File: src/rtl/matrix_result_reader.sv
// Waits for every core to report done, then streams the result matrix out of
// shared data memory one element per valid/ready handshake.
module matrix_result_reader #(
    parameter int                    NUM_CORES    = 4,
    parameter int                    ADDR_WIDTH   = 8,
    parameter int                    DATA_WIDTH   = 8,
    parameter logic [ADDR_WIDTH-1:0] RESULT_BASE  = '0,
    parameter int                    RESULT_COUNT = 16
) (
    input  logic                  clock,
    input  logic                  reset,
    input  logic                  start_process,
    input  logic [NUM_CORES-1:0]  core_done,
    output logic                  mem_rd_en,
    output logic [ADDR_WIDTH-1:0] mem_addr,
    input  logic [DATA_WIDTH-1:0] mem_rdata,
    output logic [DATA_WIDTH-1:0] out_data,
    output logic                  out_valid,
    input  logic                  out_ready,
    output logic                  out_last,
    output logic                  busy,
    output logic                  process_done
);

    typedef enum logic [2:0] {
        IDLE,
        WAIT_CORES,
        ISSUE,
        CAPTURE,
        PRESENT,
        DONE
    } state_t;

    localparam logic [ADDR_WIDTH-1:0] LAST_IDX = ADDR_WIDTH'(RESULT_COUNT - 1);

    state_t                  state_q, state_d;
    logic [NUM_CORES-1:0]    done_latch_q, done_latch_d;
    logic [ADDR_WIDTH-1:0]   index_q, index_d;
    logic [DATA_WIDTH-1:0]   out_data_q, out_data_d;
    logic                    out_last_q, out_last_d;

    always_ff @(posedge clock) begin
        if (reset) begin
            state_q      <= IDLE;
            done_latch_q <= '0;
            index_q      <= '0;
            out_data_q   <= '0;
            out_last_q   <= 1'b0;
        end else begin
            state_q      <= state_d;
            done_latch_q <= done_latch_d;
            index_q      <= index_d;
            out_data_q   <= out_data_d;
            out_last_q   <= out_last_d;
        end
    end

    always_comb begin
        state_d      = state_q;
        done_latch_d = done_latch_q;
        index_d      = index_q;
        out_data_d   = out_data_q;
        out_last_d   = out_last_q;
        case (state_q)
            IDLE: begin
                done_latch_d = '0;
                index_d      = '0;
                if (start_process) state_d = WAIT_CORES;
            end
            WAIT_CORES: begin
                // Latch is sticky so staggered single-cycle done pulses accumulate.
                done_latch_d = done_latch_q | core_done;
                if (&done_latch_d) state_d = ISSUE;
            end
            ISSUE: state_d = CAPTURE;
            CAPTURE: begin
                out_data_d = mem_rdata;
                out_last_d = (index_q == LAST_IDX);
                state_d    = PRESENT;
            end
            PRESENT: begin
                if (out_ready) begin
                    if (out_last_q) begin
                        state_d = DONE;
                    end else begin
                        index_d = index_q + 1'b1;
                        state_d = ISSUE;
                    end
                end
            end
            DONE: if (!start_process) state_d = IDLE;
            default: state_d = IDLE;
        endcase
    end

    always_comb begin
        mem_rd_en    = (state_q == ISSUE);
        mem_addr     = (state_q == ISSUE) ? RESULT_BASE + index_q : '0;
        out_data     = out_data_q;
        out_valid    = (state_q == PRESENT);
        // out_last_q persists after the stream; only drive it while presenting.
        out_last     = (state_q == PRESENT) && out_last_q;
        busy         = (state_q != IDLE) && (state_q != DONE);
        process_done = (state_q == DONE);
    end

endmodule

File: config.mk
export PLATFORM = asap7
export DESIGN_NAME = matrix_result_reader
export DESIGN_NICKNAME = d
export VERILOG_FILES = /design/src/rtl/matrix_result_reader.sv
export SDC_FILE = /design/constraint.sdc
export NUM_CORES = 1
export LEC_CHECK = 0
export BUFFER_PORTS_ARGS = -buffer_cell BUFx2_ASAP7_75t_R
export CAP_MARGIN = 20
export CORE_ASPECT_RATIO = 1.1
export CORE_UTILIZATION = 45
export CORNER = TC
export DETAILED_ROUTE_END_ITERATION = 16
export PLACE_DENSITY = 0.71
export SETUP_SLACK_MARGIN = 5.0
export SLEW_MARGIN = 10
export SYNTH_ARGS = -nofsm -noshare
export SYNTH_HDL_FRONTEND = slang
export SYNTH_SLANG_ARGS = --single-unit
File: constraint.sdc
# times in ps, capacitances in fF
create_clock -name clock -period 250 [get_ports clock]
set_input_delay 12.5 -clock clock [delete_from_list [all_inputs] [get_ports clock]]
set_output_delay 12.5 -clock clock [all_outputs]
set_load 1 [all_outputs]
File: asap7_excerpts/config.mk
# Excerpt of asap7/config.mk
# A value set with ?= is a default, which the design's own settings replace.
export DONT_USE_CELLS          = *x1p*_ASAP7* *xp*_ASAP7*
export DONT_USE_CELLS          += SDF* ICG*
export IO_PLACER_H             ?= M4
export IO_PLACER_V             ?= M5
export MIN_ROUTING_LAYER       ?= M2
export MIN_CLK_ROUTING_LAYER   ?= M4
export MAX_ROUTING_LAYER       ?= M7
File: asap7_excerpts/tech.lef
# Excerpt of asap7/lef/asap7_tech_1x_201209.lef
LAYER M2
  TYPE ROUTING ;
  DIRECTION HORIZONTAL ;
  WIDTH 0.018 ;
  PITCH 0.045 0.036 ;
END M2
LAYER M3
  TYPE ROUTING ;
  DIRECTION VERTICAL ;
  PITCH 0.036 ;
  WIDTH 0.018 ;
END M3
LAYER M4
  TYPE ROUTING ;
  DIRECTION HORIZONTAL ;
  PITCH 0.048 ;
  WIDTH 0.024 ;
END M4
LAYER M5
  TYPE ROUTING ;
  DIRECTION VERTICAL ;
  PITCH 0.048 ;
  WIDTH 0.024 ;
END M5
LAYER M6
  TYPE ROUTING ;
  DIRECTION HORIZONTAL ;
  PITCH 0.064 ;
  WIDTH 0.032 ;
END M6
LAYER M7
  TYPE ROUTING ;
  DIRECTION VERTICAL ;
  PITCH 0.064 ;
  WIDTH 0.032 ;
  TYPE ROUTING ;
  DIRECTION VERTICAL ;
END M7
# Excerpt of asap7/lef/asap7sc7p5t_28_R_1x_220121a.lef
SITE asap7sc7p5t
  CLASS CORE ;
  SIZE 0.054 BY 0.270 ;
END asap7sc7p5t
File: asap7_excerpts/setRC.tcl
# Excerpt of asap7/setRC.tcl
# kohm/um and fF/um, for estimates until the routed wires are extracted.
set_layer_rc -layer M2 -resistance 4.62311E-02 -capacitance 1.84542E-01
set_layer_rc -layer M3 -resistance 3.63251E-02 -capacitance 1.53955E-01
set_layer_rc -layer M4 -resistance 2.03083E-02 -capacitance 1.89434E-01
set_layer_rc -layer M5 -resistance 1.93005E-02 -capacitance 1.71593E-01
set_layer_rc -layer M6 -resistance 1.18619E-02 -capacitance 1.76146E-01
set_layer_rc -layer M7 -resistance 1.25311E-02 -capacitance 1.47030E-01
set_wire_rc -signal -resistance 3.23151E-02 -capacitance 1.73323E-01
set_wire_rc -clock -resistance 5.13971E-02 -capacitance 1.44549E-01
File: asap7_excerpts/cells.lib
/* Parts of the Liberty data used for synthesis and timing (excerpt, values as in the source).
   Cells: for some kinds of gate, the type with the most instances after synthesis (run 1). It also
   covers part of the worst setup path after synthesis (run 1). Delay tables are given for some arcs
   of that path, cut to the rows and columns near its slews and loads. Of an arc's conditions, only
   those that set its delay on the path are kept. The other tables are samples, cut to their first
   index points. Units and nominal conditions, the same in each file, are given once. Everything
   else is left out. */
/* asap7/lib/NLDM/asap7sc7p5t_INVBUF_RVT_TT_nldm_220122.lib.gz */
library (asap7sc7p5t_INVBUF_RVT_TT_nldm_211120) {
  delay_model : table_lookup;
  capacitive_load_unit (1,ff);
  leakage_power_unit : "1pW";
  time_unit : "1ps";
  voltage_unit : "1V";
  nom_temperature : 25;
  nom_voltage : 0.7;
  operating_conditions (PVT_0P7V_25C) {
    process : 1;
    temperature : 25;
    voltage : 0.7;
  }
  cell (INVx1_ASAP7_75t_R) {
    area : 0.04374;
    leakage_power () {
      value : 51.1588;
    }
    pin (Y) {
      direction : output;
      function : "!A";
    }
    pin (A) {
      direction : input;
      capacitance : 0.619928;
    }
  }
}
/* asap7/lib/NLDM/asap7sc7p5t_OA_RVT_TT_nldm_211120.lib.gz */
library (asap7sc7p5t_OA_RVT_TT_nldm_211120) {
  cell (OA211x2_ASAP7_75t_R) {
    area : 0.11664;
    leakage_power () {
      value : 158.446;
    }
    pin (Y) {
      direction : output;
      function : "(A1 * B * C) + (A2 * B * C)";
    }
    pin (A1) {
      direction : input;
      capacitance : 0.488092;
    }
    pin (A2) {
      direction : input;
      capacitance : 0.516908;
    }
    pin (B) {
      direction : input;
      capacitance : 0.393812;
    }
    pin (C) {
      direction : input;
      capacitance : 0.404454;
    }
  }
}
/* asap7/lib/NLDM/asap7sc7p5t_SEQ_RVT_TT_nldm_220123.lib */
library (asap7sc7p5t_SEQ_RVT_TT_nldm_220123) {
  lu_table_template (delay_template_7x7) {
    variable_1 : input_net_transition;
    variable_2 : total_output_net_capacitance;
  }
  power_lut_template (passive_power_template_7x1) {
    variable_1 : input_transition_time;
  }
  cell (DFFHQNx1_ASAP7_75t_R) {
    area : 0.2916;
    leakage_power () {
      value : 229.737;
    }
    pin (QN) {
      direction : output;
      function : "IQN";
      timing () {
        related_pin : "CLK";
        timing_sense : non_unate;
        timing_type : rising_edge;
        cell_fall (delay_template_7x7) {
          index_1 ("5, 10");
          index_2 ("2.88, 5.76");
          values ( \
            "58.9449, 71.3712", \
            "60.6831, 73.1098" \
          );
        }
      }
    }
    pin (CLK) {
      direction : input;
      capacitance : 0.474736;
      internal_power () {
        when : "(!D * !QN)";
        fall_power (passive_power_template_7x1) {
          index_1 ("5, 10");
          values ( \
            "0.573837, 0.570405" \
          );
        }
      }
    }
    pin (D) {
      direction : input;
      capacitance : 0.558822;
    }
    ff (IQN,IQNN) {
      clocked_on : "CLK";
      next_state : "!D";
    }
  }
}
/* asap7/lib/NLDM/asap7sc7p5t_SIMPLE_RVT_TT_nldm_211120.lib.gz */
library (asap7sc7p5t_SIMPLE_RVT_TT_nldm_211120) {
  lu_table_template (delay_template_7x7_x1) {
    variable_1 : input_net_transition;
    variable_2 : total_output_net_capacitance;
  }
  cell (AND2x2_ASAP7_75t_R) {
    area : 0.08748;
    pin (Y) {
      direction : output;
      function : "(A * B)";
      timing () {
        related_pin : "B";
        timing_sense : positive_unate;
        timing_type : combinational;
        cell_rise (delay_template_7x7_x1) {
          index_1 ("5, 10");
          index_2 ("1.44, 2.88, 5.76");
          values ( \
            "19.3874, 22.9997, 29.2926", \
            "21.042, 24.6474, 30.9179" \
          );
        }
      }
    }
    pin (A) {
      direction : input;
      capacitance : 0.483326;
    }
    pin (B) {
      direction : input;
      capacitance : 0.526322;
    }
  }
  cell (AND3x1_ASAP7_75t_R) {
    area : 0.08748;
    leakage_power () {
      value : 100.76;
    }
    pin (Y) {
      direction : output;
      function : "(A * B * C)";
    }
    pin (A) {
      direction : input;
      capacitance : 0.589755;
    }
    pin (B) {
      direction : input;
      capacitance : 0.553015;
    }
    pin (C) {
      direction : input;
      capacitance : 0.55229;
    }
  }
  cell (OR4x1_ASAP7_75t_R) {
    area : 0.10206;
    pin (Y) {
      direction : output;
      function : "(A) + (B) + (C) + (D)";
      timing () {
        related_pin : "C";
        timing_sense : positive_unate;
        timing_type : combinational;
        cell_fall (delay_template_7x7_x1) {
          index_1 ("20, 40");
          index_2 ("0.72, 1.44, 2.88, 5.76");
          values ( \
            "39.0437, 43.1296, 49.7185, 60.7637", \
            "42.902, 46.9748, 53.553, 64.5761" \
          );
        }
      }
    }
    pin (A) {
      direction : input;
      capacitance : 0.596175;
    }
    pin (B) {
      direction : input;
      capacitance : 0.551855;
    }
    pin (C) {
      direction : input;
      capacitance : 0.547777;
    }
    pin (D) {
      direction : input;
      capacitance : 0.567232;
    }
  }
  cell (XOR2x2_ASAP7_75t_R) {
    area : 0.16038;
    pin (Y) {
      direction : output;
      function : "(A * !B) + (!A * B)";
      timing () {
        related_pin : "B";
        timing_sense : negative_unate;
        timing_type : combinational;
        when : "A";
        cell_rise (delay_template_7x7_x1) {
          index_1 ("20, 40");
          index_2 ("1.44, 2.88");
          values ( \
            "37.7394, 41.5295", \
            "43.6157, 47.4716" \
          );
        }
      }
    }
    pin (A) {
      direction : input;
      capacitance : 0.920837;
    }
    pin (B) {
      direction : input;
      capacitance : 0.972031;
    }
  }
}
; After elaboration in Yosys (flattened, before gate mapping)
; Index checks and enable logic that the tools add are counted.
[totals]
inputBits = 16
out_inout_bits = 21
reg_bits = 24
[op_classes]
reduce_logical = 9
bitwise_logic = 1
eq_ne = 12
n_mux = 11
n_addsub = 1
[ops]
columns = operator, count
row1 = two-way mux 8 bit, 3
row2 = one-hot mux 3 bit (6 select lines), 1
row3 = one-hot mux 8 bit (2 select lines), 1
row4 = two-way mux 3 bit, 5
row5 = adder 8 x 1 -> 8 bit (second input constant), 1
row6 = == test 8 x 4 -> 1 bit (second input constant), 1
row7 = inequality test 2 bit (second input constant), 4
row8 = one-hot mux 4 bit (2 select lines), 1
row9 = AND reduction 4 bit, 2
row10 = == test 3 x 2 -> 1 bit (second input constant), 2
row11 = == test 3 bit (second input constant), 2
row12 = bitwise OR 4 bit, 1
row13 = nonzero test 2 bit, 2
row14 = == test 3 x 1 -> 1 bit (second input constant), 1
row15 = logical NOT 3 bit, 1
row16 = inequality test 3 bit (second input constant), 1
row17 = AND reduction 3 bit, 1
row18 = nonzero test 3 bit, 1
row19 = logical AND 1 bit, 2
row20 = inequality test 2 x 1 -> 1 bit (second input constant), 1

; Logic depth before layout (Yosys ltp)
; Gate-level depths: netlist (run 1).
[depth]
depth_word = 4
depth_mapped = 6
mapped_depth_nobuf = 4

; Worst setup path before layout (run 1)
; Ideal clock, no wire load.
[synth_timing]
path_kind = reg2reg
startpoint = reg index_q[2]
endpoint = reg index_q[5]
path_buffers = 0
t_required_ps = 231.4
stages_incl_launch_ff = 5
slack_ps = 22.2
arrival_ps = 209.2
path_cell_list = DFFHQNx1 -> OR4x1 -> OR4x1 -> XOR2x2 -> AND2x2
[synth_via]
elab_chain_cells = 4
[synth_lines]
columns = item, line_no
row1 = from (decl), 38  ; logic [ADDR_WIDTH-1:0] index_q, index_d;
row2 = from (signal assigned), 52  ; index_q <= index_d;
row3 = adder 8 x 1 -> 8 bit, 86  ; index_d = index_q + 1'b1;
row4 = two-way mux 8 bit, 83  ; if (out_last_q) begin
row5 = two-way mux 8 bit, 82  ; if (out_ready) begin
row6 = one-hot mux 8 bit (2 select lines), 64  ; case (state_q)
; Every way passes these cells. The select of a mux whose other input is x is not followed.
; A chain may end at the register's enable or synchronous reset.

; Worst setup path after layout (run 1)
[layout_timing]
startpoint = reg state_q[2]
endpoint = out mem_addr[4]
[layout_via]
elab_chain_cells = 2
[layout_lines]
columns = item, line_no
row1 = from (decl), 36  ; state_t state_q, state_d;
row2 = from (signal assigned), 50  ; state_q <= state_d;
row3 = == test 3 x 2 -> 1 bit, 98  ; mem_addr = (state_q == ISSUE) ? RESULT_BASE + index_q : '0;
row4 = two-way mux 8 bit, 98
row5 = to (decl), 15  ; output logic [ADDR_WIDTH-1:0] mem_addr,
; Every way passes these cells.

; Cells and area after synthesis (run 1), for the excerpt's cell types
[synth_cells_by_type]
columns = lib_cell, count, area_um2
row1 = DFFHQNx1, 24, 6.998
row2 = INVx1, 22, 0.962
row3 = AND3x1, 15, 1.312
row4 = OA211x2, 12, 1.400
row5 = AND2x2, 5, 0.437
row6 = OR4x1, 3, 0.306
row7 = XOR2x2, 2, 0.321
row8 = other types (19), 59, 5.978
row9 = total, 142, 17.715

; Worst setup path after synthesis (run 1), arc by arc
; Ideal clock, no wire load.
[synth_launch]
path_kind = reg2reg
launch_clk_at_ps = 0.0
[synth_arcs]
columns = lib_cell, arc, edge_in_out, input_transition_ps, fanout, output_load_fF, cell_delay_ps, out_arrival_ps
row1 = DFFHQNx1, CLK to QN, rise to fall, 0.0, 4, 3.57, 60.2, 60.2
row2 = OR4x1, C to Y, fall to fall, 39.3, 4, 2.27, 50.7, 110.8
row3 = OR4x1, C to Y, fall to fall, 24.9, 2, 1.51, 44.4, 155.2
row4 = XOR2x2, B to Y, fall to rise, 20.1, 1, 0.53, 35.4, 190.5
row5 = AND2x2, B to Y, rise to rise, 9.4, 1, 0.56, 18.7, 209.2
[synth_capture]
arrival_ps = 209.2
t_required_ps = 231.4
slack_ps = 22.2

==> results of run 1 <==
[path summary, 6_finish.rpt]
check | start | slack, ps | end | cells past startpoint
max | state_q[2] | 9 | mem_addr[4] | 5
min | start_process | 5 | state_q[1] | 4
max reg2reg | state_q[2] | 9 | index_q[2] | 6
min reg2reg | done_latch_q[1] | 69 | done_latch_q[1] | 2
[cells by family after synthesis]
logic type / after synthesis / synth area share
buffers and inverters: 30 / 0.09300
xor gates and xnor gates: 2 / 0.01811
and+or+nand+nor: 55 / 0.2815
AOI/OAI and AO/OA: 31 / 0.2123
DFF: 24 / 0.3951
[cells in the final DEF (no fill, tap or decap)]
| cell type | n |
|---|---|
| BUFx4f | 1 |
| AO221x1 | 2 |
| OAI21x1 | 4 |
| BUFx2 | 42 |
| AND2x4 | 1 |
| AND4x1 | 1 |
| XOR2x2 | 2 |
| BUFx6f | 2 |
| AND3x1 | 15 |
| OR4x1 | 3 |
| AO21x1 | 2 |
| NOR2x1 | 10 |
| NAND2x1 | 3 |
| OR2x2 | 8 |
| NAND2x2 | 2 |
| INVx2 | 1 |
| INVx1 | 22 |
| AOI21x1 | 2 |
| AOI211x1 | 1 |
| AND2x2 | 4 |
| DFFHQNx1 | 22 |
| OAI22x1 | 2 |
| OR3x1 | 6 |
| BUFx3 | 13 |
| OA21x2 | 5 |
| AND5x1 | 2 |
| OA31x2 | 1 |
| OA211x2 | 12 |
| DFFHQNx2 | 2 |
[area by class of cell]
| cell class | instances | area, um2 |
|---|---|---|
| multi-input combinational | 88 | 9.185 |
| clock buffer | 4 | 0.3353 |
| timing repair buffer | 54 | 4.272 |
| sequential | 24 | 7.028 |
| fill | 220 | 15.25 |
| tap | 48 | 1.400 |
| inverter | 23 | 1.021 |
[routing by layer]
layer  GRT usage  wire length, um  vias to the layer above
M2        0.1408              155                      765
M4       0.01953               28                       15
M1             -                -                      583
M6             0                0                        0
M5       0.02478               13                        0
M7             0                0                        -
M3        0.1326              173                       72
[through the flow]
step,power [mW],cells
after global routing,0.4580,241
final,0.4456,241
after global placement,0.3533,224
after CTS,0.4390,240
after detailed placement,0.3561,224
after floorplan,0.3269,142
[flip-flops by register name (all words and copies together) (netlist names)]
| name | flops |
|---|---|
| index_q | 8 |
| out_data | 8 |
| done_latch_q | 4 |
| state_q | 3 |
| out_last_q | 1 |
[worst max-delay path, stage by stage (launching register included)]
cell and delay, ps:
DFFHQNx1 66, BUFx6f 23, AND2x4 22, NAND2x2 26
NOR2x1 16, BUFx3 22
[power by group through the flow]
| stage | clock [mW] | sequential [mW] | combinational, mW |
|---|---|---|---|
| 3_3_place_gp | 0 | 0.176 | 0.178 |
| 6_report | 0.0563 | 0.164 | 0.226 |
| 3_5_place_dp | 0 | 0.176 | 0.180 |
| 2_1_floorplan | 0 | 0.167 | 0.160 |
| 5_1_grt | 0.0586 | 0.165 | 0.235 |
| 4_1_cts | 0.0561 | 0.164 | 0.219 |
[what timing repair did]
action / in CTS / in global routing
hold buffers: 6 / 0
endpoints found under the setup margin: 9 / 7
gates resized for setup: 6 / 3
endpoints found under the hold margin: 6 / 0
gates cloned: 0 / 0
pin swaps: 1 / 0
setup buffers: 6 / 1
==> run_results.csv, run 1 <==
group,metric,value,unit
worst_hold_path,hp-class,"input port to register",
synthesis,postSynthAreaPerCell,0.1248,um2
placed_design,place_ws,17.75,ps
drt,drt_wl_total,370,um
power,power_frac_seq,0.367,
synthesis,yosysMostFrequentCell,"DFFHQNx1",
synthesis,yosysUniqueCellTypes,26,
drt,drt_iter0_drc,11,
placed_design,dp_hpwl,274.8,um
timing,setup_viol,0,
flow_run,cap_violations,0,
timing,maxSlewHeadroom,0.7847,
die,fp.dieW,7.982,um
cells_and_area,design_area,23.24,um2
status,outcome,"finished clean",
critical_path,worstSetupPathType,"register to output pin",
timing,rsz0062_at_grt,"true",
die,initial_core_util,0.4602,
drt,drcViolationCount,0,
cells_and_area,nets,210,
synthesis,syn_inst,142,
timing,hold_violations,0,
global_route,grt_pass1_vias,1397,
power,clockPowerShare,0.126,
timing,period_share,0.9643,
placed_design,io_buffers,36,
clock_network,cts_buffer_depth,2,
timing,fin_setup_tns,0,ps
die,ios,37,
synthesis,synth-seq-cells,24,
placed_design,place_area,21.55,um2
power,swShare,0.3721,
critical_path,crit_required,238,ps
drt,viasPerCell,5.954,
die,rows,24,
timing,finClkSkew,4.454,ps
synthesis,synth_common_cells,"DFFHQNx1, INVx1, AND3x1, OA211x2, NOR2x1",
clock_network,path_clk_slew,44,ps
power,combPwrFrac,0.506,
cells_and_area,final_core_util,0.6038,
power,p_sw,165.8,uW
cells_and_area,num_antenna_cells,0,
cells_and_area,drive_gt1_frac,0.4974,
synthesis,synth_top_flop_cell,"DFFHQNx1",
placed_design,gp_congestion,0.4927,
die,coreArea,38.49,um2
critical_path,endpoint_kind,"output pin",
clock_network,insertion_delay,51,ps
power,p_leak,22.79,nW
global_route,grt_use_total,0.06565,
synthesis,syn_nets,158,
clock_network,clock_sink_count,24,
timing,max_freq,4.148,GHz
synthesis,async_flop_share,0,
timing,timing.final.ws_setup,8.936,ps
power,p_int,279.8,uW
synthesis,yosys.area.top_type,"DFFHQNx1",
power,ir_drop,3.882,mV
drt,vias,1435,
critical_path,cp-start-kind,"register",
clock_network,cts_tree,"done",
critical_path,critPathMaxFanout,7,
synthesis,yosysWarnings,1,
die,die_y,8.580,um
global_route,grt_pass1_wl,606,um
timing,holdWs,4.838,ps
power,p_per_area,19180,nW/um2
clock_network,cts_root_buf,"BUFx2",
clock_network,cts_max_level,1,
die,die-area,68.49,um2
drt,wl_per_cell,1.535,um
clock_network,cts_buffers,3,
global_route,grt.overflow.total,0,
drt,antenna_left,0,
drt,drt_first_pass_iters,2,
timing,finalCriticalPeriod,241.1,ps
cells_and_area,syn_to_final_growth,31.19,%
synthesis,synth_area_leaders,"DFFHQNx1, OA211x2, AND3x1, INVx1, NOR2x1",
global_route,grt_max_degree,14,
critical_path,crit_arrival,229,ps
synthesis,seq_area_frac_synth,0.3951,
synthesis,syn_area,17.72,um2
timing,slew_viol_final,0,
timing,tightestPinTransition,68.90,ps
synthesis,synth.top_cell.area_share,0.3951,
Note: power is estimated with default switching activity, not from simulation.
==> run 2, diff against run 1 <==
Settings changed: PLACE_DENSITY 0.71 to 0.73.
Clock period 250 ps to 197 ps, I/O delays scaled along.
==> run_results.csv, run 2 (synthesis results as in run 1) <==
group,metric,value,unit
die,die-area,68.49,um2
drt,vias,1525,
die,rows,24,
power,p_leak,27.69,nW
critical_path,cp-start-kind,"register",
timing,slew_viol_final,0,
clock_network,clock_sink_count,24,
timing,maxSlewHeadroom,0.7995,
critical_path,endpoint_kind,"output pin",
placed_design,placedCellCount,237,
power,swShare,0.3704,
die,fp.dieW,7.982,um
drt,viasPerCell,5.934,
power,power_frac_seq,0.320,
global_route,grt_use_total,0.07364,
status,failed_checks,"hold timing, setup timing",
power,p_int,406.0,uW
critical_path,r2r_setup_slack,-38,ps
cells_and_area,fin_cells,257,
cells_and_area,n_fill_cell,213,
timing,setup_viol,36,
drt,drt_first_pass_iters,2,
cells_and_area,nets,227,
cells_and_area,final_core_util,0.6705,
die,ios,37,
cells_and_area,num_antenna_cells,0,
drt,wl_per_cell,1.553,um
worst_hold_path,min_to,"done_latch_q[3]",
cells_and_area,design_area,25.81,um2
power,p_per_area,24990,nW/um2
clock_network,insertion_delay,49,ps
critical_path,startpoint,"state_q[0]",
worst_hold_path,min-delay-start,"reset",
timing,rsz0062_at_grt,"true",
placed_design,dp_hpwl,288.5,um
drt,drcViolationCount,0,
cells_and_area,syn_to_final_growth,45.68,%
timing,timing.final.ws_setup,-46.77,ps
critical_path,rr_endpoint,"index_q[2]",
critical_path,worstSetupPathType,"register to output pin",
power,clockPowerShare,0.091,
clock_network,cts_tree,"done",
power,ir_drop,5.735,mV
critical_path,reg2regPathDepth,5,
power,combPwrFrac,0.589,
global_route,grt_max_degree,13,
status,outcome,"finished with violations",
timing,tightestPinTransition,64.15,ps
critical_path,crit_arrival,234,ps
placed_design,io_buffers,36,
clock_network,cts_buffers,3,
critical_path,critPathMaxFanout,5,
die,coreArea,38.49,um2
placed_design,place_area,23.09,um2
global_route,grt_pass1_vias,1450,
power,p_sw,238.8,uW
drt,drt_iter0_drc,19,
placed_design,place_ws,-22.74,ps
critical_path,worstReg2RegStart,"state_q[2]",
timing,max_freq,4.102,GHz
drt,antenna_left,0,
timing,finClkSkew,5.422,ps
global_route,grt.overflow.total,0,
worst_hold_path,hold_depth,3,
clock_network,cts_root_buf,"BUFx2",
clock_network,path_clk_slew,41,ps
timing,period_share,1.237,
timing,finalCriticalPeriod,243.8,ps
die,die_y,8.580,um
critical_path,crit_required,187,ps
die,initial_core_util,0.4602,
global_route,grt_pass1_wl,657,um
clock_network,cts_buffer_depth,2,
drt,drt_wl_total,399,um
cells_and_area,layout_commonest_cell,"BUFx2",
flow_run,cap_violations,0,
clock_network,cts_max_level,1,
timing,hold_violations,4,
worst_hold_path,hp-class,"input port to register",
cells_and_area,mostFrequentLayoutCells,"BUFx2, BUFx3, DFFHQNx1",
timing,holdWs,-1.373,ps
cells_and_area,drive_gt1_frac,0.5789,
placed_design,gp_congestion,0.4899,
==> run 2: cell types whose count changed in the layout (fill, tap and decap cells not counted), sizes merged <==
| cell | delta |
|---|---|
| NOR2 | +1 |
| BUF | +14 |
| INV | +1 |
==> run 2: layer usage <==
layer / share of wire / routed length (um) / vias up / global-route usage
M7: 0 / 0 / - / 0
M6: 0 / 0 / 0 / 0
M5: 0.043 / 17 / 0 / 0.02726
M4: 0.065 / 26 / 25 / 0.02367
M3: 0.49 / 196 / 83 / 0.1540
M2: 0.40 / 159 / 800 / 0.1511
M1: - / - / 617 / -
==> run 2: repair_timing <==
action	CTS	global route
pin swaps	12	8
hold buffers	5	0
cloned	3	0
setup buffers	9	0
gates resized for setup	20	7
endpoints found under the hold margin	5	0
endpoints found under the setup margin	36	37
==> run 2: worst max path at each step <==
| stage | cells past startpoint | end | slack, ps |
|---|---|---|---|
| 4_1_cts | 6 | mem_addr[5] | -42 |
| 6_report | 5 | out_last | -47 |
| 3_5_place_dp | 4 | index_q[2] | -23 |
| 3_3_place_gp | 4 | index_q[2] | -19 |
| 2_1_floorplan | 5 | index_q[2] | -25 |
| 5_1_grt | 5 | out_last | -54 |
==> run 2: stage by stage <==
step                total power [mW]  TNS [ps]  hold WS [ps]
detailed placement            0.5064    -382.5         47.72
global placement              0.5025    -302.7         48.52
CTS                           0.6280    -911.7        0.1596
finish                        0.6449     -1052        -1.373
global route                  0.6673     -1254        0.2273
floorplan                     0.4350    -230.0         27.23
==> run 2: layout make-up <==
cell class | instances | area (um2) | area share
multi-input combinational | 89 | 10.05 | 0.3893
sequential | 24 | 7.013 | 0.2718
timing repair buffer | 69 | 5.963 | 0.2311
tap | 48 | 1.400 | 0.05424
inverter | 23 | 1.108 | 0.04294
clock buffer | 3 | 0.2187 | 0.008475
timing repair inverter | 1 | 0.05832 | 0.002260
==> run 2: worst max-delay path: stages, from the launching register on <==
cell and delay [ps]:
DFFHQNx2 69, BUFx3 30, AND3x4 30, BUFx3 18
AND2x2 18, BUFx2 19
==> run 2: power by group through the flow <==
stage | clock network [mW] | logic, mW | registers, mW
global placement | 0 | 0.282 | 0.220
finish | 0.0585 | 0.380 | 0.207
global route | 0.0624 | 0.397 | 0.208
detailed placement | 0 | 0.285 | 0.221
floorplan | 0 | 0.221 | 0.214
CTS | 0.0585 | 0.363 | 0.206
==> run 3, diff against run 2 <==
Settings changed: TNS_END_PERCENT from default to 10.
==> run_results.csv, run 3 (synthesis results as in run 1) <==
group,metric,value,unit
status,outcome,"finished with violations",
status,failed_checks,"setup timing",
drt,antenna_left,0,
cells_and_area,fin_cells,256,
timing,maxSlewHeadroom,0.7950,
timing,max_freq,3.999,GHz
critical_path,rr_endpoint,"index_q[2]",
cells_and_area,layout_commonest_cell,"BUFx2",
critical_path,reg2regPathDepth,6,
critical_path,r2r_setup_slack,-42,ps
timing,holdWs,6.213,ps
critical_path,worstSetupPathType,"register to output pin",
placed_design,io_buffers,36,
drt,m3_length,194,um
critical_path,endpoint_kind,"output pin",
placed_design,placedCellCount,242,
worst_hold_path,hold_depth,4,
flow_run,cap_violations,0,
cells_and_area,drive_gt1_frac,0.5577,
power,combPwrFrac,0.576,
global_route,grt_max_degree,13,
timing,finalCriticalPeriod,250.1,ps
timing,slew_viol_final,0,
timing,tightestPinTransition,65.61,ps
die,initial_core_util,0.4602,
clock_network,insertion_delay,48,ps
global_route,grt_use_total,0.07246,
drt,wl_per_cell,1.500,um
timing,period_share,1.269,
drt,m4WireLength,31,um
power,swShare,0.3595,
power,p_int,397.9,uW
worst_hold_path,min-delay-start,"start_process",
clock_network,cts_root_buf,"BUFx2",
power,p_per_area,24570,nW/um2
critical_path,crit_arrival,240,ps
timing,timing.final.ws_setup,-53.09,ps
clock_network,cts_buffer_depth,2,
global_route,grt.overflow.total,0,
timing,fin_setup_tns,-1044,ps
global_route,grt_pass1_vias,1506,
clock_network,cts_tree,"done",
power,p_total,621.3,uW
power,p_sw,223.4,uW
clock_network,cts_buffers,3,
drt,drt_first_pass_iters,4,
drt,routedLengthm2,147,um
cells_and_area,nets,226,
global_route,grt_pass1_wl,665,um
placed_design,gp_congestion,0.4965,
critical_path,cp-start-kind,"register",
clock_network,cts_max_level,1,
cells_and_area,syn_to_final_growth,42.71,%
drt,drt_wl_total,384,um
cells_and_area,n_fill_cell,222,
power,clockPowerShare,0.093,
die,fp.dieW,7.982,um
timing,rsz0062_at_grt,"true",
cells_and_area,mostFrequentLayoutCells,"BUFx2, BUFx3, DFFHQNx1",
critical_path,crit_required,187,ps
die,die-area,68.49,um2
die,die_y,8.580,um
critical_path,critPathMaxFanout,7,
die,ios,37,
die,coreArea,38.49,um2
drt,drt_iter0_drc,31,
die,rows,24,
power,p_leak,27.48,nW
timing,finClkSkew,3.707,ps
power,ir_drop,5.668,mV
placed_design,dp_hpwl,299.7,um
drt,viasPerCell,5.742,
power,power_frac_seq,0.331,
timing,setup_viol,36,
drt,drcViolationCount,0,
drt,vias,1470,
critical_path,worstReg2RegStart,"state_q[2]",
clock_network,path_clk_slew,39,ps
clock_network,clock_sink_count,24,
cells_and_area,num_antenna_cells,0,
worst_hold_path,min_to,"state_q[1]",
timing,hold_violations,0,
worst_hold_path,hp-class,"input port to register",
[run 3: layer usage]
| metal | track usage | vias up | part of all wire |
|---|---|---|---|
| M1 | - | 614 | - |
| M4 | 0.02781 | 14 | 0.081 |
| M7 | 0 | - | 0 |
| M5 | 0.01859 | 0 | 0.023 |
| M2 | 0.1486 | 769 | 0.38 |
| M6 | 0 | 0 | 0 |
| M3 | 0.1540 | 73 | 0.51 |
[run 3: worst max path at each step]
stage,startpoint,to,slack (ps),depth (start not counted)
global route,state_q[2],mem_addr[7],-59,7
detailed placement,state_q[1],state_q[1],-26,4
floorplan,index_q[2],index_q[5],-26,4
CTS,state_q[2],mem_addr[7],-53,7
finish,state_q[2],mem_addr[7],-53,7
global placement,state_q[1],state_q[1],-22,4
[run 3: layout make-up]
type                    count  area, um2  share of cell area
repair buffers             70      6.138              0.2428
flip-flops and latches     24      7.013              0.2774
inverters                  23      1.064             0.04210
multi-input cells          88      9.448              0.3737
clock buffers               3     0.2187            0.008651
well taps                  48      1.400             0.05536
[run 3: metrics by stage]
step | cell area, um2 | setup WS, ps | utilization
2_1_floorplan | 17.77 | -26.40 | -
3_3_place_gp | 23.30 | -22.21 | 0.6053
3_5_place_dp | 23.30 | -25.84 | 0.6053
4_1_cts | 25.18 | -52.78 | 0.6542
5_1_grt | 25.28 | -58.73 | 0.6568
6_report | 25.28 | -53.09 | 0.6568
[run 3: power groups by stage]
stage | registers, mW | logic [mW] | clock network, mW
after floorplan | 0.212 | 0.205 | 0
final | 0.205 | 0.358 | 0.0579
after global routing | 0.206 | 0.373 | 0.0618
after CTS | 0.205 | 0.353 | 0.0584
after detailed placement | 0.218 | 0.296 | 0
after global placement | 0.217 | 0.293 | 0
[run 3: worst max-delay path: stages, from the launching register on]
cell      delay, ps
DFFHQNx1         61
BUFx3            25
BUFx6f           17
AND2x4           21
NAND2x2          12
BUFx6f           21
NOR2x1           11
BUFx3            21
[run 3: timing repair]
action / CTS / global route
pin swaps: 10 / 4
setup endpoints to repair: 37 / 37
hold endpoints to repair: 6 / 0
setup buffers: 5 / 0
hold buffers: 6 / 0
resized for setup: 24 / 4
